[src/rtl/pc_sequencer.sv]
// rtl/pc_sequencer.sv - program counter sequencer with jump, call/return stack and relative branch
//
// Purpose:
//   Registered program counter that advances every cycle. It can also jump,
//   call (pushing a return address), return (popping one) or branch by a
//   sign-magnitude offset. The return-address stack holds RAS_DEPTH entries.
//   A call made while the stack is full drops the oldest entry. A return made
//   while the stack is empty increments the PC instead. Both cases pulse wRasError.
//
// Ports:
//   Clock         in   system clock, rising edge
//   Reset         in   synchronous active-high reset
//   wStall        in   hold all state, ignore control inputs
//   wJumpTaken    in   absolute jump to wJumpAddress
//   wCall         in   absolute jump to wJumpAddress, push wIP+1
//   wReturn       in   pop return stack into wIP
//   wBranchTaken  in   relative branch by wBranchOffset
//   wJumpAddress  in   [ADDR_W] jump/call target
//   wBranchOffset in   [OFF_W]  sign-magnitude offset, MSB set = backward
//   wIP           out  [ADDR_W] current program counter
//   wRasEmpty     out  stack holds no entries
//   wRasFull      out  stack holds RAS_DEPTH entries
//   wRasError     out  one-cycle pulse on overflow or underflow

module pc_sequencer #(
    parameter int                ADDR_W       = 10,
    parameter int                OFF_W        = 6,
    parameter int                RAS_DEPTH    = 4,
    parameter logic [ADDR_W-1:0] RESET_VECTOR = '0
) (
    input  logic              Clock,
    input  logic              Reset,
    input  logic              wStall,
    input  logic              wJumpTaken,
    input  logic              wCall,
    input  logic              wReturn,
    input  logic              wBranchTaken,
    input  logic [ADDR_W-1:0] wJumpAddress,
    input  logic [OFF_W-1:0]  wBranchOffset,
    output logic [ADDR_W-1:0] wIP,
    output logic              wRasEmpty,
    output logic              wRasFull,
    output logic              wRasError
);

    localparam int              CNT_W    = $clog2(RAS_DEPTH + 1);
    localparam logic [CNT_W-1:0] FULL_CNT = CNT_W'(RAS_DEPTH);

    // Entry 0 is the top of the stack. A push shifts toward the higher indices,
    // so when the stack is full the oldest entry falls off the far end.
    logic [ADDR_W-1:0] ras [RAS_DEPTH];
    logic [CNT_W-1:0]  ras_cnt;

    logic [ADDR_W-1:0] ip_inc;
    logic [ADDR_W-1:0] ip_next;
    logic [ADDR_W-1:0] br_mag;
    logic [CNT_W-1:0]  cnt_next;
    logic              do_push;
    logic              do_pop;
    logic              err_next;

    always_comb begin
        ip_inc   = wIP + 1'b1;
        br_mag   = ADDR_W'(wBranchOffset[OFF_W-2:0]);
        ip_next  = ip_inc;
        do_push  = 1'b0;
        do_pop   = 1'b0;
        err_next = 1'b0;
        if (wJumpTaken) begin
            ip_next = wJumpAddress;
        end else if (wCall) begin
            ip_next  = wJumpAddress;
            do_push  = 1'b1;
            err_next = (ras_cnt == FULL_CNT);
        end else if (wReturn) begin
            if (ras_cnt == '0) begin
                // Underflow: behave like a plain increment.
                err_next = 1'b1;
            end else begin
                ip_next = ras[0];
                do_pop  = 1'b1;
            end
        end else if (wBranchTaken) begin
            ip_next = wBranchOffset[OFF_W-1] ? (wIP - br_mag) : (wIP + br_mag);
        end
    end

    always_comb begin
        cnt_next = ras_cnt;
        if (do_push && (ras_cnt != FULL_CNT)) begin
            cnt_next = ras_cnt + 1'b1;
        end else if (do_pop) begin
            cnt_next = ras_cnt - 1'b1;
        end
    end

    always_ff @(posedge Clock) begin
        if (Reset) begin
            wIP       <= RESET_VECTOR;
            ras_cnt   <= '0;
            wRasEmpty <= 1'b1;
            wRasFull  <= 1'b0;
            wRasError <= 1'b0;
            for (int i = 0; i < RAS_DEPTH; i++) begin
                ras[i] <= '0;
            end
        end else if (wStall) begin
            wRasError <= 1'b0;
        end else begin
            wIP       <= ip_next;
            ras_cnt   <= cnt_next;
            wRasEmpty <= (cnt_next == '0);
            wRasFull  <= (cnt_next == FULL_CNT);
            wRasError <= err_next;
            if (do_push) begin
                ras[0] <= ip_inc;
                for (int i = 1; i < RAS_DEPTH; i++) begin
                    ras[i] <= ras[i-1];
                end
            end else if (do_pop) begin
                for (int i = 0; i < RAS_DEPTH - 1; i++) begin
                    ras[i] <= ras[i+1];
                end
            end
        end
    end

endmodule

[config.mk]
export PLATFORM = ihp-sg13g2
export DESIGN_NAME = pc_sequencer
export DESIGN_NICKNAME = d
export VERILOG_FILES = /design/src/rtl/pc_sequencer.sv
export SDC_FILE = /design/constraint.sdc
export NUM_CORES = 1
export LEC_CHECK = 0
export ABC_AREA = 1
export BUFFER_PORTS_ARGS = -buffer_cell sg13g2_buf_4
export CORE_MARGIN = 30
export CORE_UTILIZATION = 38
export CTS_CLUSTER_SIZE = 6
export DETAILED_ROUTE_END_ITERATION = 8
export HOLD_SLACK_MARGIN = 0.1
export SYNTH_ARGS = -nofsm -noshare
export SYNTH_HDL_FRONTEND = slang
export SYNTH_SLANG_ARGS = --single-unit
export TNS_END_PERCENT = 10
[constraint.sdc]
create_clock -name Clock -period 1.7 [get_ports Clock]
set_input_delay 0.255 -clock Clock [delete_from_list [all_inputs] [get_ports Clock]]
set_output_delay 0.255 -clock Clock [all_outputs]
set_load 0.005 [all_outputs]
After elaboration in Yosys (flattened, before gate mapping)

Memories as Yosys holds them, arrays and structs flattened.
Cells that the tools add are included.

Add/subtract/negate cells: 5
Eq/ne operators: 3
Muxes and demuxes: 35
Bitwise gates (word level): 7
Reductions and logical operators: 4

Operators by type and width:

| operator                | number |
|---|---|
| $mux W10                | 13 |
| $mux W1                 | 20 |
| $add A10 B1 Y10 const B | 1 |
| $add A10 B5 Y10         | 1 |
| $sub A10 B5 Y10         | 1 |
| $or A1 B1 Y1            | 7 |
| $eq A3 B3 Y1 const B    | 2 |
| $logic_not A3 Y1        | 2 |
| $mux W3                 | 2 |
| $add A3 B1 Y3 const B   | 1 |
| $ne A3 B3 Y1 const B    | 1 |
| $reduce_or A3 Y1        | 1 |
| $sub A3 B1 Y3 const B   | 1 |
| $logic_and A1 B1 Y1     | 1 |

Register bits: 16
Bits in writable memories: 40
Input port bits: 23
Output and inout port bits: 13
Word-level logic and storage cells: 60
Memories kept: 1

Memories:

| memory | depth | bits a word | read ports | clocked after memory_dff | wr ports | line | text |
|---|---|---|---|---|---|---|---|
| ras    | 4     | 10          | 4          | 0                        | 4        | 51   | `logic [ADDR_W-1:0] ras [RAS_DEPTH];` |

Longest topological paths before layout

Gate-level depths: netlist of run 1.

Depth in word-level cells: 11
Gate-level depth with buffers: 19
Mapped depth without buffers: 19

Worst setup path before layout of run 1

Ideal clock, no wire load.

Path kind: input port to flip-flop
From: input wBranchOffset[0]
To: register wIP[8]
Setup time: 0.118 ns
Arrival: 1.347 ns
Required time: 1.582 ns
Slack: 0.235 ns
Stages on the path: 15
Buffers on the path: 0
Cell sequence: nor2_2 > a21oi_2 > xor2_1 > xnor2_1 > nand3_1 > nand3_1 > nand2_2 > a21oi_2 > nand3_1 > nand3_1 > nand2_1 > o21ai_1 > nand2_1 > nand2b_2 > nand2_2

Longest elaborated chain between the ends: 6
Elaborated cells between the ends (all ways): 7
Those cells by class: add/sub (2); mux (5)

Ends and longest elaborated chain:

| what                                                      | line | text |
|---|---|---|
| from (decl)                                               | 39   | `input logic [OFF_W-1:0] wBranchOffset,` |
| $add A10 B5 Y10 / $sub A10 B5 Y10 (equally long branches) | 84   | `ip_next = wBranchOffset[OFF_W-1] ? (wIP - br_mag) : (wIP + br_mag);` |
| $mux W10 (*)                                              | 84   |  |
| $mux W10 (*)                                              | 83   | `end else if (wBranchTaken) begin` |
| $mux W10 (*)                                              | 75   | `end else if (wReturn) begin` |
| $mux W10 (*)                                              | 71   | `end else if (wCall) begin` |
| $mux W10 (*)                                              | 69   | `if (wJumpTaken) begin` |
| to (signal assigned)                                      | 110  | `wIP <= ip_next;` |
| to (decl)                                                 | 40   | `output logic [ADDR_W-1:0] wIP,` |

Every way passes the cells marked *; elsewhere a longest branch is shown, timed or not.
A chain may end at the register's enable or synchronous reset.

Final worst setup path of run 1

From: register wIP[1]
To: register wIP[8]

Longest elaborated chain between the ends: 6
Elaborated cells between the ends (all ways): 9
Those cells by class: add/sub (3); mux (6)

Ends and longest elaborated chain:

| what                                                      | line |
|---|---|
| $add A10 B5 Y10 / $sub A10 B5 Y10 (equally long branches) | 84 |
| $mux W10                                                  | 84 |
| $mux W10                                                  | 83 |
| $mux W10 (*)                                              | 75 |
| $mux W10 (*)                                              | 71 |
| $mux W10 (*)                                              | 69 |

Marked as above.

==> impl_metrics.yaml, run 1 <==
run_status:
  status: "completed"
setup_path:
  crit_fanout: 4
  required_ps: 1820
  endpoint_kind: "register"
  crit_chain: "buf_1, inv_1, nand2_2, a21oi_2, nand2_2, nand3_1, nand3_1, nand2_2, a21oi_2, nand3_1, nand3_1, nand2_1, o21ai_1, nand2_1, nand2b_2, nand2_2"
  criticalPathCategory: "reg -> reg"
  crit_buf_inv: 2
  slowest_delay_ps: 200
  cp_top_family: "simple AND/OR/NAND/NOR gates"
  crit_slowest_cell: "dfrbpq_2"
  start_kind: "register"
  cp.arrival_ps: 1640
cts:
  cts_num_sinks: 56
  holdBufCountCts: 0
  clk_pin_slew_worst_paths_ps: 60
  root_buffer: "buf_4"
  clock_latency_ps: 240
  clockBufferDepth: 2
  cts_tree: "done"
  cts_htree_levels: 3
  cts_made_buffers: 9
detailed_routing:
  routed_via_density: 5.58
  routed-via-count: 3042
  drc: 0
  drtIter0Drc: 117
  final_antenna_net_count: 0
  totalWireLength_um: 11700
  drt_pass1_iterations: 4
  routedWlPerCell_um: 21.5
finish:
  num_antenna_cells: 0
  multi_input_area_mm2: 0.00282
  utilization_pct: 46.0
  drive_gt1_share_pct: 15.8
  syn2layout_area_growth_pct: 19.6
  ff_latch_area_mm2: 0.00275
  nets: 570
  nFillCells: 987
synth:
  synth_top_area_share_pct: 45.6
  netlist_instances: 426
  ys_warn_count: 1
  ys_seq_area_share_pct: 45.6
  synth_cell_types: 30
  syn_avg_cell_area_um2: 14.1
  post-synth-top-count-cell: "nand2_1"
  yosysTopAreaCell: "dfrbpq_1"
  ys_top_cells_by_count: "nand2_1, o21ai_1, dfrbpq_1"
  synthTopCellsByArea: "dfrbpq_1, o21ai_1, nand2_1"
  synth_top_flop_cell: "dfrbpq_1"
  synthesis.area_mm2: 0.00601
  ys_seq_elements: 56
global_route:
  track_usage_pct: 4.76
  antenna_found_initial: 0
  grt_pass1_vias: 3135
  grt_pass1_wl_um: 19000
  grt_max_degree: 9
  overflow: 0
timing:
  worst_pin_slew_ps: 252
  finalHoldViolCount: 0
  fanout_violations: 0
  skew_ps: 10.2
  fmax_ghz: 0.660
  setup_ws_ps: 186
  fin_crit_ps: 1510
  finalSetupViolCount: 0
  slew_headroom_pct: 89.9
  finalMaxSlewViolations: 0
  period_share_pct: 89.1
  rsz0062_at_grt: "yes"
die:
  dieWidth_um: 186
  start_util_pct: 38.5
  core_mm2: 0.0156
  pin_count: 36
  fp.dieArea_mm2: 0.0345
  dieHeight_um: 186
  tap_cells: 0
  rows: 33
placed_design:
  gp_congestion: 0.497
  hpwl_um: 9580
  pre_cts_ws_ps: -28.2
  io_buffer_count: 35
pwr:
  ir_worst_vdd_mv: 4.64
  p_sw_uw: 483
  power.internal_mw: 2.14
  cellPowerDensity_mw_per_mm2: 365
  seqPwrFrac_pct: 69.7
  finalPower_mw: 2.62
  pwr-share-clk_pct: 18.0
  power_frac_comb_pct: 12.4
  leakage_nw: 551
  swShare_pct: 18.4
flow_run:
  max-cap-violations: 0
hold_path:
  hp-class: "in -> reg"
state kept, by name, summed over array words and instances, names as in the netlist:
name / count
ras_cnt: 3
ras: 40
wRasEmpty: 1
wRasFull: 1
wIP: 10
wRasError: 1
cells in the final DEF, fill, tap and decap left out, types with 16 or more instances in the layout:
cell type / instances
nand2_1: 72
o21ai_1: 65
tiehi: 56
dfrbpq_1: 55
inv_1: 50
buf_4: 44
nand3_1: 34
a22oi_1: 27
buf_1: 26
a21oi_1: 17
xnor2_1: 16
power by group through the flow:
| stage | combinational, mW | clock [mW] | sequential [mW] |
|---|---|---|---|
| final | 0.324 | 0.471 | 1.83 |
| after detailed placement | 0.319 | 0 | 1.85 |
| after floorplan | 0.205 | 0 | 1.85 |
| after CTS | 0.322 | 0.496 | 1.82 |
| after global placement | 0.316 | 0 | 1.85 |
| after global routing | 0.364 | 0.534 | 1.83 |
layout make-up:
class                      count  share of cell area (%)
tie                           56                    5.65
sequential                    56                    38.2
clock buffer                   9                    1.82
multi-input combinational    298                    39.2
timing repair buffer          68                    10.6
inverter                      58                    4.59
path summary, 6_finish.rpt:
kind / startpoint / to / cells past startpoint / slack [ps]
worst min-delay path: wJumpTaken / wRasError / 2 / 150
worst min register to register: ras[3][9] / ras[3][9] / 2 / 300
worst max-delay path: wIP[1] / wIP[8] / 16 / 190
worst max register to register: wIP[1] / wIP[8] / 16 / 190
kinds of logic after synthesis:
group / synth area share (%)
xor gates and xnor gates: 5.07
and+or+nand+nor: 22.8
other: 0.121
AOI/OAI and AO/OA: 18.9
buffers and inverters: 7.46
DFF: 45.6
routing by layer:
metal	wire length, um	vias to the layer above	global-route usage, %
Metal1	-	1650	-
Metal2	6210	1333	12.0
Metal3	5170	59	7.45
Metal4	364	0	0.0909
Metal5	0	-	0
metrics by stage:
stage,cells,TNS (ps),hold WS [ps],instance area (um^2)
global route,545,-0.265,120,7190
floorplan,481,0,266,6410
CTS,544,0,136,7170
detailed placement,535,-32.9,285,7030
global placement,535,-0.929,280,7030
finish,545,0,152,7190
timing repair:
action                                  CTS  global route
endpoints found under the setup margin    0            22
resized for setup                         0             9
setup buffers                             0             1
(Power assumes the default switching activity.)
==> run 2: changes to the inputs <==
- SETUP_SLACK_MARGIN: not set -> 0.5
==> run 2 against run 1 <==
Net effect:
- register-to-register slack got worse by 90 ps
- combinational power rose by 6.5%
- via count rose by 5.7%
- wire length rose by 2.5%
- clock skew fell by 1.8 ps
- global-route usage fell by 0.071 points
- worst setup slack got worse by 90 ps
- clock power barely moved
- critical endpoint is now ras[0][9]
==> impl_metrics.yaml, run 2 (synthesis results as in run 1) <==
die:
  rows: 33
  dieWidth_um: 186
  tap_cells: 0
  dieHeight_um: 186
  fp.dieArea_mm2: 0.0345
  start_util_pct: 38.5
  pin_count: 36
  core_mm2: 0.0156
timing:
  fin_crit_ps: 1600
  period_share_pct: 94.4
  setup_ws_ps: 95.5
  slew_headroom_pct: 90.0
  finalHoldViolCount: 0
  fanout_violations: 0
  skew_ps: 8.41
  worst_pin_slew_ps: 251
  finalSetupViolCount: 0
  whs_ps: 157
  fmax_ghz: 0.623
  finalMaxSlewViolations: 0
  rsz0062_at_grt: "yes"
hold_path:
  hold_path_depth: 2
  min-delay-start: "wJumpTaken"
  hp-class: "in -> reg"
  whs_endpoint: "wRasError"
cts:
  clockBufferDepth: 2
  clk_pin_slew_worst_paths_ps: 60
  cts_htree_levels: 3
  cts_num_sinks: 56
  cts_made_buffers: 9
  holdBufCountCts: 0
  root_buffer: "buf_4"
  clock_latency_ps: 240
  cts_tree: "done"
finish:
  fin_cells: 585
  num_antenna_cells: 0
  layout_common_cells: "nand2_1, o21ai_1, buf_1"
  nets: 610
  largest_registers: "ras x40, wIP x10, ras_cnt x3"
  largest_reg_flops: 40
  drive_gt1_share_pct: 17.3
  top_register: "ras"
  utilization_pct: 48.4
  final_common_cell: "nand2_1"
  syn2layout_area_growth_pct: 25.9
setup_path:
  crit_fanout: 3
  endpoint_kind: "register"
  reg2regPathDepth: 19
  r2r_start: "wIP[0]"
  worst_path_most_repeated_cell: "buf_1"
  crit_chain: "nand2_2, nor2_2, buf_1, inv_2, nor2_2, inv_2, nor2_2, inv_2, nor2_2, inv_2, nor3_2, nand2_1, xnor2_1, buf_1, buf_1, buf_1, buf_1, nand2_1, nand3_1"
  criticalPathCategory: "reg -> reg"
  crit_slowest_cell: "dfrbpq_2"
  required_ps: 1820
  slowest_delay_ps: 200
  reg2reg_slack_ps: 100
  start_kind: "register"
  cp.arrival_ps: 1730
  r2r-end: "ras[0][9]"
detailed_routing:
  wl_metal4_um: 771
  routed-via-count: 3214
  totalWireLength_um: 12000
  routed_via_density: 5.49
  final_antenna_net_count: 0
  drt_pass1_iterations: 4
  drtIter0Drc: 97
  highest-signal-layer: "Metal4"
  wl_metal3_um: 5140
  drc: 0
  wirelength_metal2_um: 6130
  routedWlPerCell_um: 20.6
placed_design:
  pre_cts_ws_ps: 1.73
  io_buffer_count: 35
  gp_congestion: 0.489
  dp_cells: 535
  hpwl_um: 9250
global_route:
  track_usage_pct: 4.68
  grt_pass1_wl_um: 18600
  antenna_found_initial: 0
  overflow: 0
  grt_pass1_vias: 3135
  grt_max_degree: 9
flow_run:
  max-cap-violations: 0
pwr:
  finalPower_mw: 2.64
  leakage_nw: 542
  cellPowerDensity_mw_per_mm2: 349
  ir_worst_vdd_mv: 5.32
run_status:
  status: "completed"
-- run 2: critical path, delay by kind of cell, from the launching register on --
family	cells	cell delay [ps]
flops	1	200
simple gates	9	580
xor+xnor	1	150
buf+inv	9	560
-- run 2: cell type report --
| class | instances | area [um^2] |
|---|---|---|
| multi-input cells | 298 | 2830 |
| tie cells | 56 | 406 |
| repair buffers | 108 | 1100 |
| flip-flops and latches | 56 | 2750 |
| inverters | 58 | 352 |
| fillers | 918 | 8060 |
| clock buffers | 9 | 131 |
-- run 2: layer usage --
layer,up-vias,global-route usage (%)
Metal5,-,0
Metal4,0,0.428
Metal1,1728,-
Metal3,103,7.16
Metal2,1383,11.7
-- run 2: worst max-delay path by stage --
stage | startpoint | to | slack [ps] | cells after the start
after floorplan | wBranchOffset[0] | wIP[8] | 240 | 15
after global placement | wBranchOffset[0] | wIP[8] | 60 | 16
after detailed placement | wBranchOffset[0] | wIP[8] | 2 | 16
after CTS | wIP[0] | wIP[9] | 140 | 16
after global routing | wIP[1] | wIP[3] | -50 | 18
final | wIP[0] | ras[0][9] | 100 | 19
-- run 2: where the power goes --
part	internal (mW)	switching (mW)
sequential	1.81	0.0173
clock	0.196	0.272
combinational	0.147	0.198
-- run 2: stage by stage --
stage | instance area (um^2) | TNS (ps)
2_1_floorplan | 6420 | 0
3_3_place_gp | 7060 | 0
3_5_place_dp | 7060 | 0
4_1_cts | 7450 | 0
5_1_grt | 7570 | -114
6_report | 7570 | 0
-- run 2: repair_timing --
item,4_1_cts,5_1_grt
hold endpoints to repair,0,0
pin swaps,8,16
endpoints found under the setup margin,41,46
setup buffers,33,8
gates resized for setup,11,18
==> run 3: changes to the inputs <==
- CELL_PAD_IN_SITES_DETAIL_PLACEMENT: not set -> 0
- CELL_PAD_IN_SITES_GLOBAL_PLACEMENT: not set -> 2
- PLACE_DENSITY_LB_ADDON: not set -> 0.1
- clock period: 1.7 -> 1.85 ns (I/O delays scaled with it)
==> run 3 against run 2 <==
Net effect:
- register-to-register slack improved by 80 ps
- non-clock buffer count fell by 20
- die area is the same
- worst setup slack gained 84 ps
- wire length up 2.9%
- sequential share of layout area increased by 1.1 points
- first-iteration DRC count shrank 21%
- largest power group unchanged
==> impl_metrics.yaml, run 3 (synthesis results as in run 1) <==
timing:
  fanout_violations: 0
  period_share_pct: 90.3
  finalMaxSlewViolations: 0
  skew_ps: 11.1
  rsz0062_at_grt: "yes"
  worst_pin_slew_ps: 309
  fmax_ghz: 0.599
  fin_crit_ps: 1670
  finalSetupViolCount: 0
  slew_headroom_pct: 87.7
  finalHoldViolCount: 0
  timing.setup.tns_ps: 0
pwr:
  cellPowerDensity_mw_per_mm2: 331
  leakage_nw: 543
  finalPower_mw: 2.43
  ir_worst_vdd_mv: 5.53
detailed_routing:
  routedWlPerCell_um: 21.9
  drc: 0
  wirelength_metal2_um: 6410
  drt_pass1_iterations: 4
  routed-via-count: 3064
  totalWireLength_um: 12400
  drtIter0Drc: 77
  final_antenna_net_count: 0
  wl_metal4_um: 162
  routed_via_density: 5.42
  wl_metal3_um: 5810
global_route:
  overflow: 0
  grt_max_degree: 9
  grt_pass1_wl_um: 19700
  grt_pass1_vias: 3253
  track_usage_pct: 4.97
  antenna_found_initial: 0
die:
  rows: 33
  tap_cells: 0
  core_mm2: 0.0156
  pin_count: 36
  dieHeight_um: 186
  dieWidth_um: 186
  fp.dieArea_mm2: 0.0345
  start_util_pct: 38.5
placed_design:
  hpwl_um: 9740
  gp_congestion: 0.482
  placed_area_mm2: 0.00701
  io_buffer_count: 35
  dp_cells: 533
hold_path:
  min-delay-start: "wJumpTaken"
  hold_path_depth: 2
  hp-class: "in -> reg"
  whs_endpoint: "wRasError"
cts:
  root_buffer: "buf_4"
  clock_latency_ps: 240
  clk_pin_slew_worst_paths_ps: 60
  clockBufferDepth: 2
  cts_htree_levels: 3
  cts_tree: "done"
  cts_num_sinks: 56
  cts_made_buffers: 9
finish:
  fin_area_mm2: 0.00734
  layout_common_cells: "nand2_1, o21ai_1, tiehi"
  final_common_cell: "nand2_1"
  largest_reg_flops: 40
  nets: 590
  syn2layout_area_growth_pct: 22.1
  fin_cells: 565
  top_register: "ras"
  num_antenna_cells: 0
  largest_registers: "ras x40, wIP x10, ras_cnt x3"
  drive_gt1_share_pct: 15.4
setup_path:
  cp.arrival_ps: 1780
  reg2reg_slack_ps: 180
  r2r_start: "wIP[0]"
  required_ps: 1960
  start_kind: "register"
  criticalPathCategory: "reg -> reg"
  reg2regPathDepth: 18
  crit_fanout: 3
  endpoint_kind: "register"
  r2r-end: "wIP[3]"
run_status:
  status: "completed"
flow_run:
  max-cap-violations: 0
## run 3: worst max-delay path by stage
stage	startpoint	endpoint	slack (ps)	cells after the start
4_1_cts	wIP[0]	wIP[9]	270	16
6_report	wIP[0]	wIP[3]	180	18
3_5_place_dp	wBranchOffset[0]	wIP[9]	60	15
3_3_place_gp	wBranchOffset[0]	wIP[8]	100	13
5_1_grt	wIP[1]	wIP[3]	40	18
2_1_floorplan	wBranchOffset[0]	wIP[8]	360	15
## run 3: critical path, cell delays in order (launching register included)
cell and delay (ps):
dfrbpq_2 200, nand2_2 60, nor2_2 70, buf_1 80, buf_1 70, buf_1 70, buf_1 60, buf_1 60
buf_1 70, buf_1 60, buf_1 70, buf_1 70, buf_1 70, buf_2 80, xnor2_1 90, o21ai_1 120
nand3_1 100, o21ai_1 70, o21ai_1 70
## run 3: final cells by class
| class | count | area (um^2) |
|---|---|---|
| fillers | 987 | 8290 |
| multi-input cells | 298 | 2820 |
| flip-flops and latches | 56 | 2750 |
| repair buffers | 88 | 900 |
| tie cells | 56 | 406 |
| inverters | 58 | 337 |
| clock buffers | 9 | 131 |
## run 3: stage by stage
| stage | utilization, % | hold slack, ps | setup WS [ps] |
|---|---|---|---|
| floorplan | - | 266 | 363 |
| global placement | 44.9 | 280 | 97.4 |
| detailed placement | 44.9 | 284 | 57.9 |
| CTS | 46.7 | 162 | 269 |
| global route | 47.0 | 151 | 39.8 |
| finish | 47.0 | 173 | 180 |
## run 3: what timing repair did
item                                    in CTS  in global routing
gates resized for setup                      7                  7
setup buffers                               18                  5
endpoints found under the setup margin      32                 37
pin swaps                                    8                 11
hold buffers                                 0                  0
## run 3: report_power, final
group | switching, mW | internal, mW
logic | 0.179 | 0.125
registers | 0.0162 | 1.66
clock network | 0.265 | 0.180
## run 3: routing by layer
metal	vias to the layer above	global-route usage (%)	part of all wire, %
Metal5	-	0	0
Metal4	0	0	1.3
Metal3	35	8.42	47
Metal2	1345	11.8	52
Metal1	1684	-	-
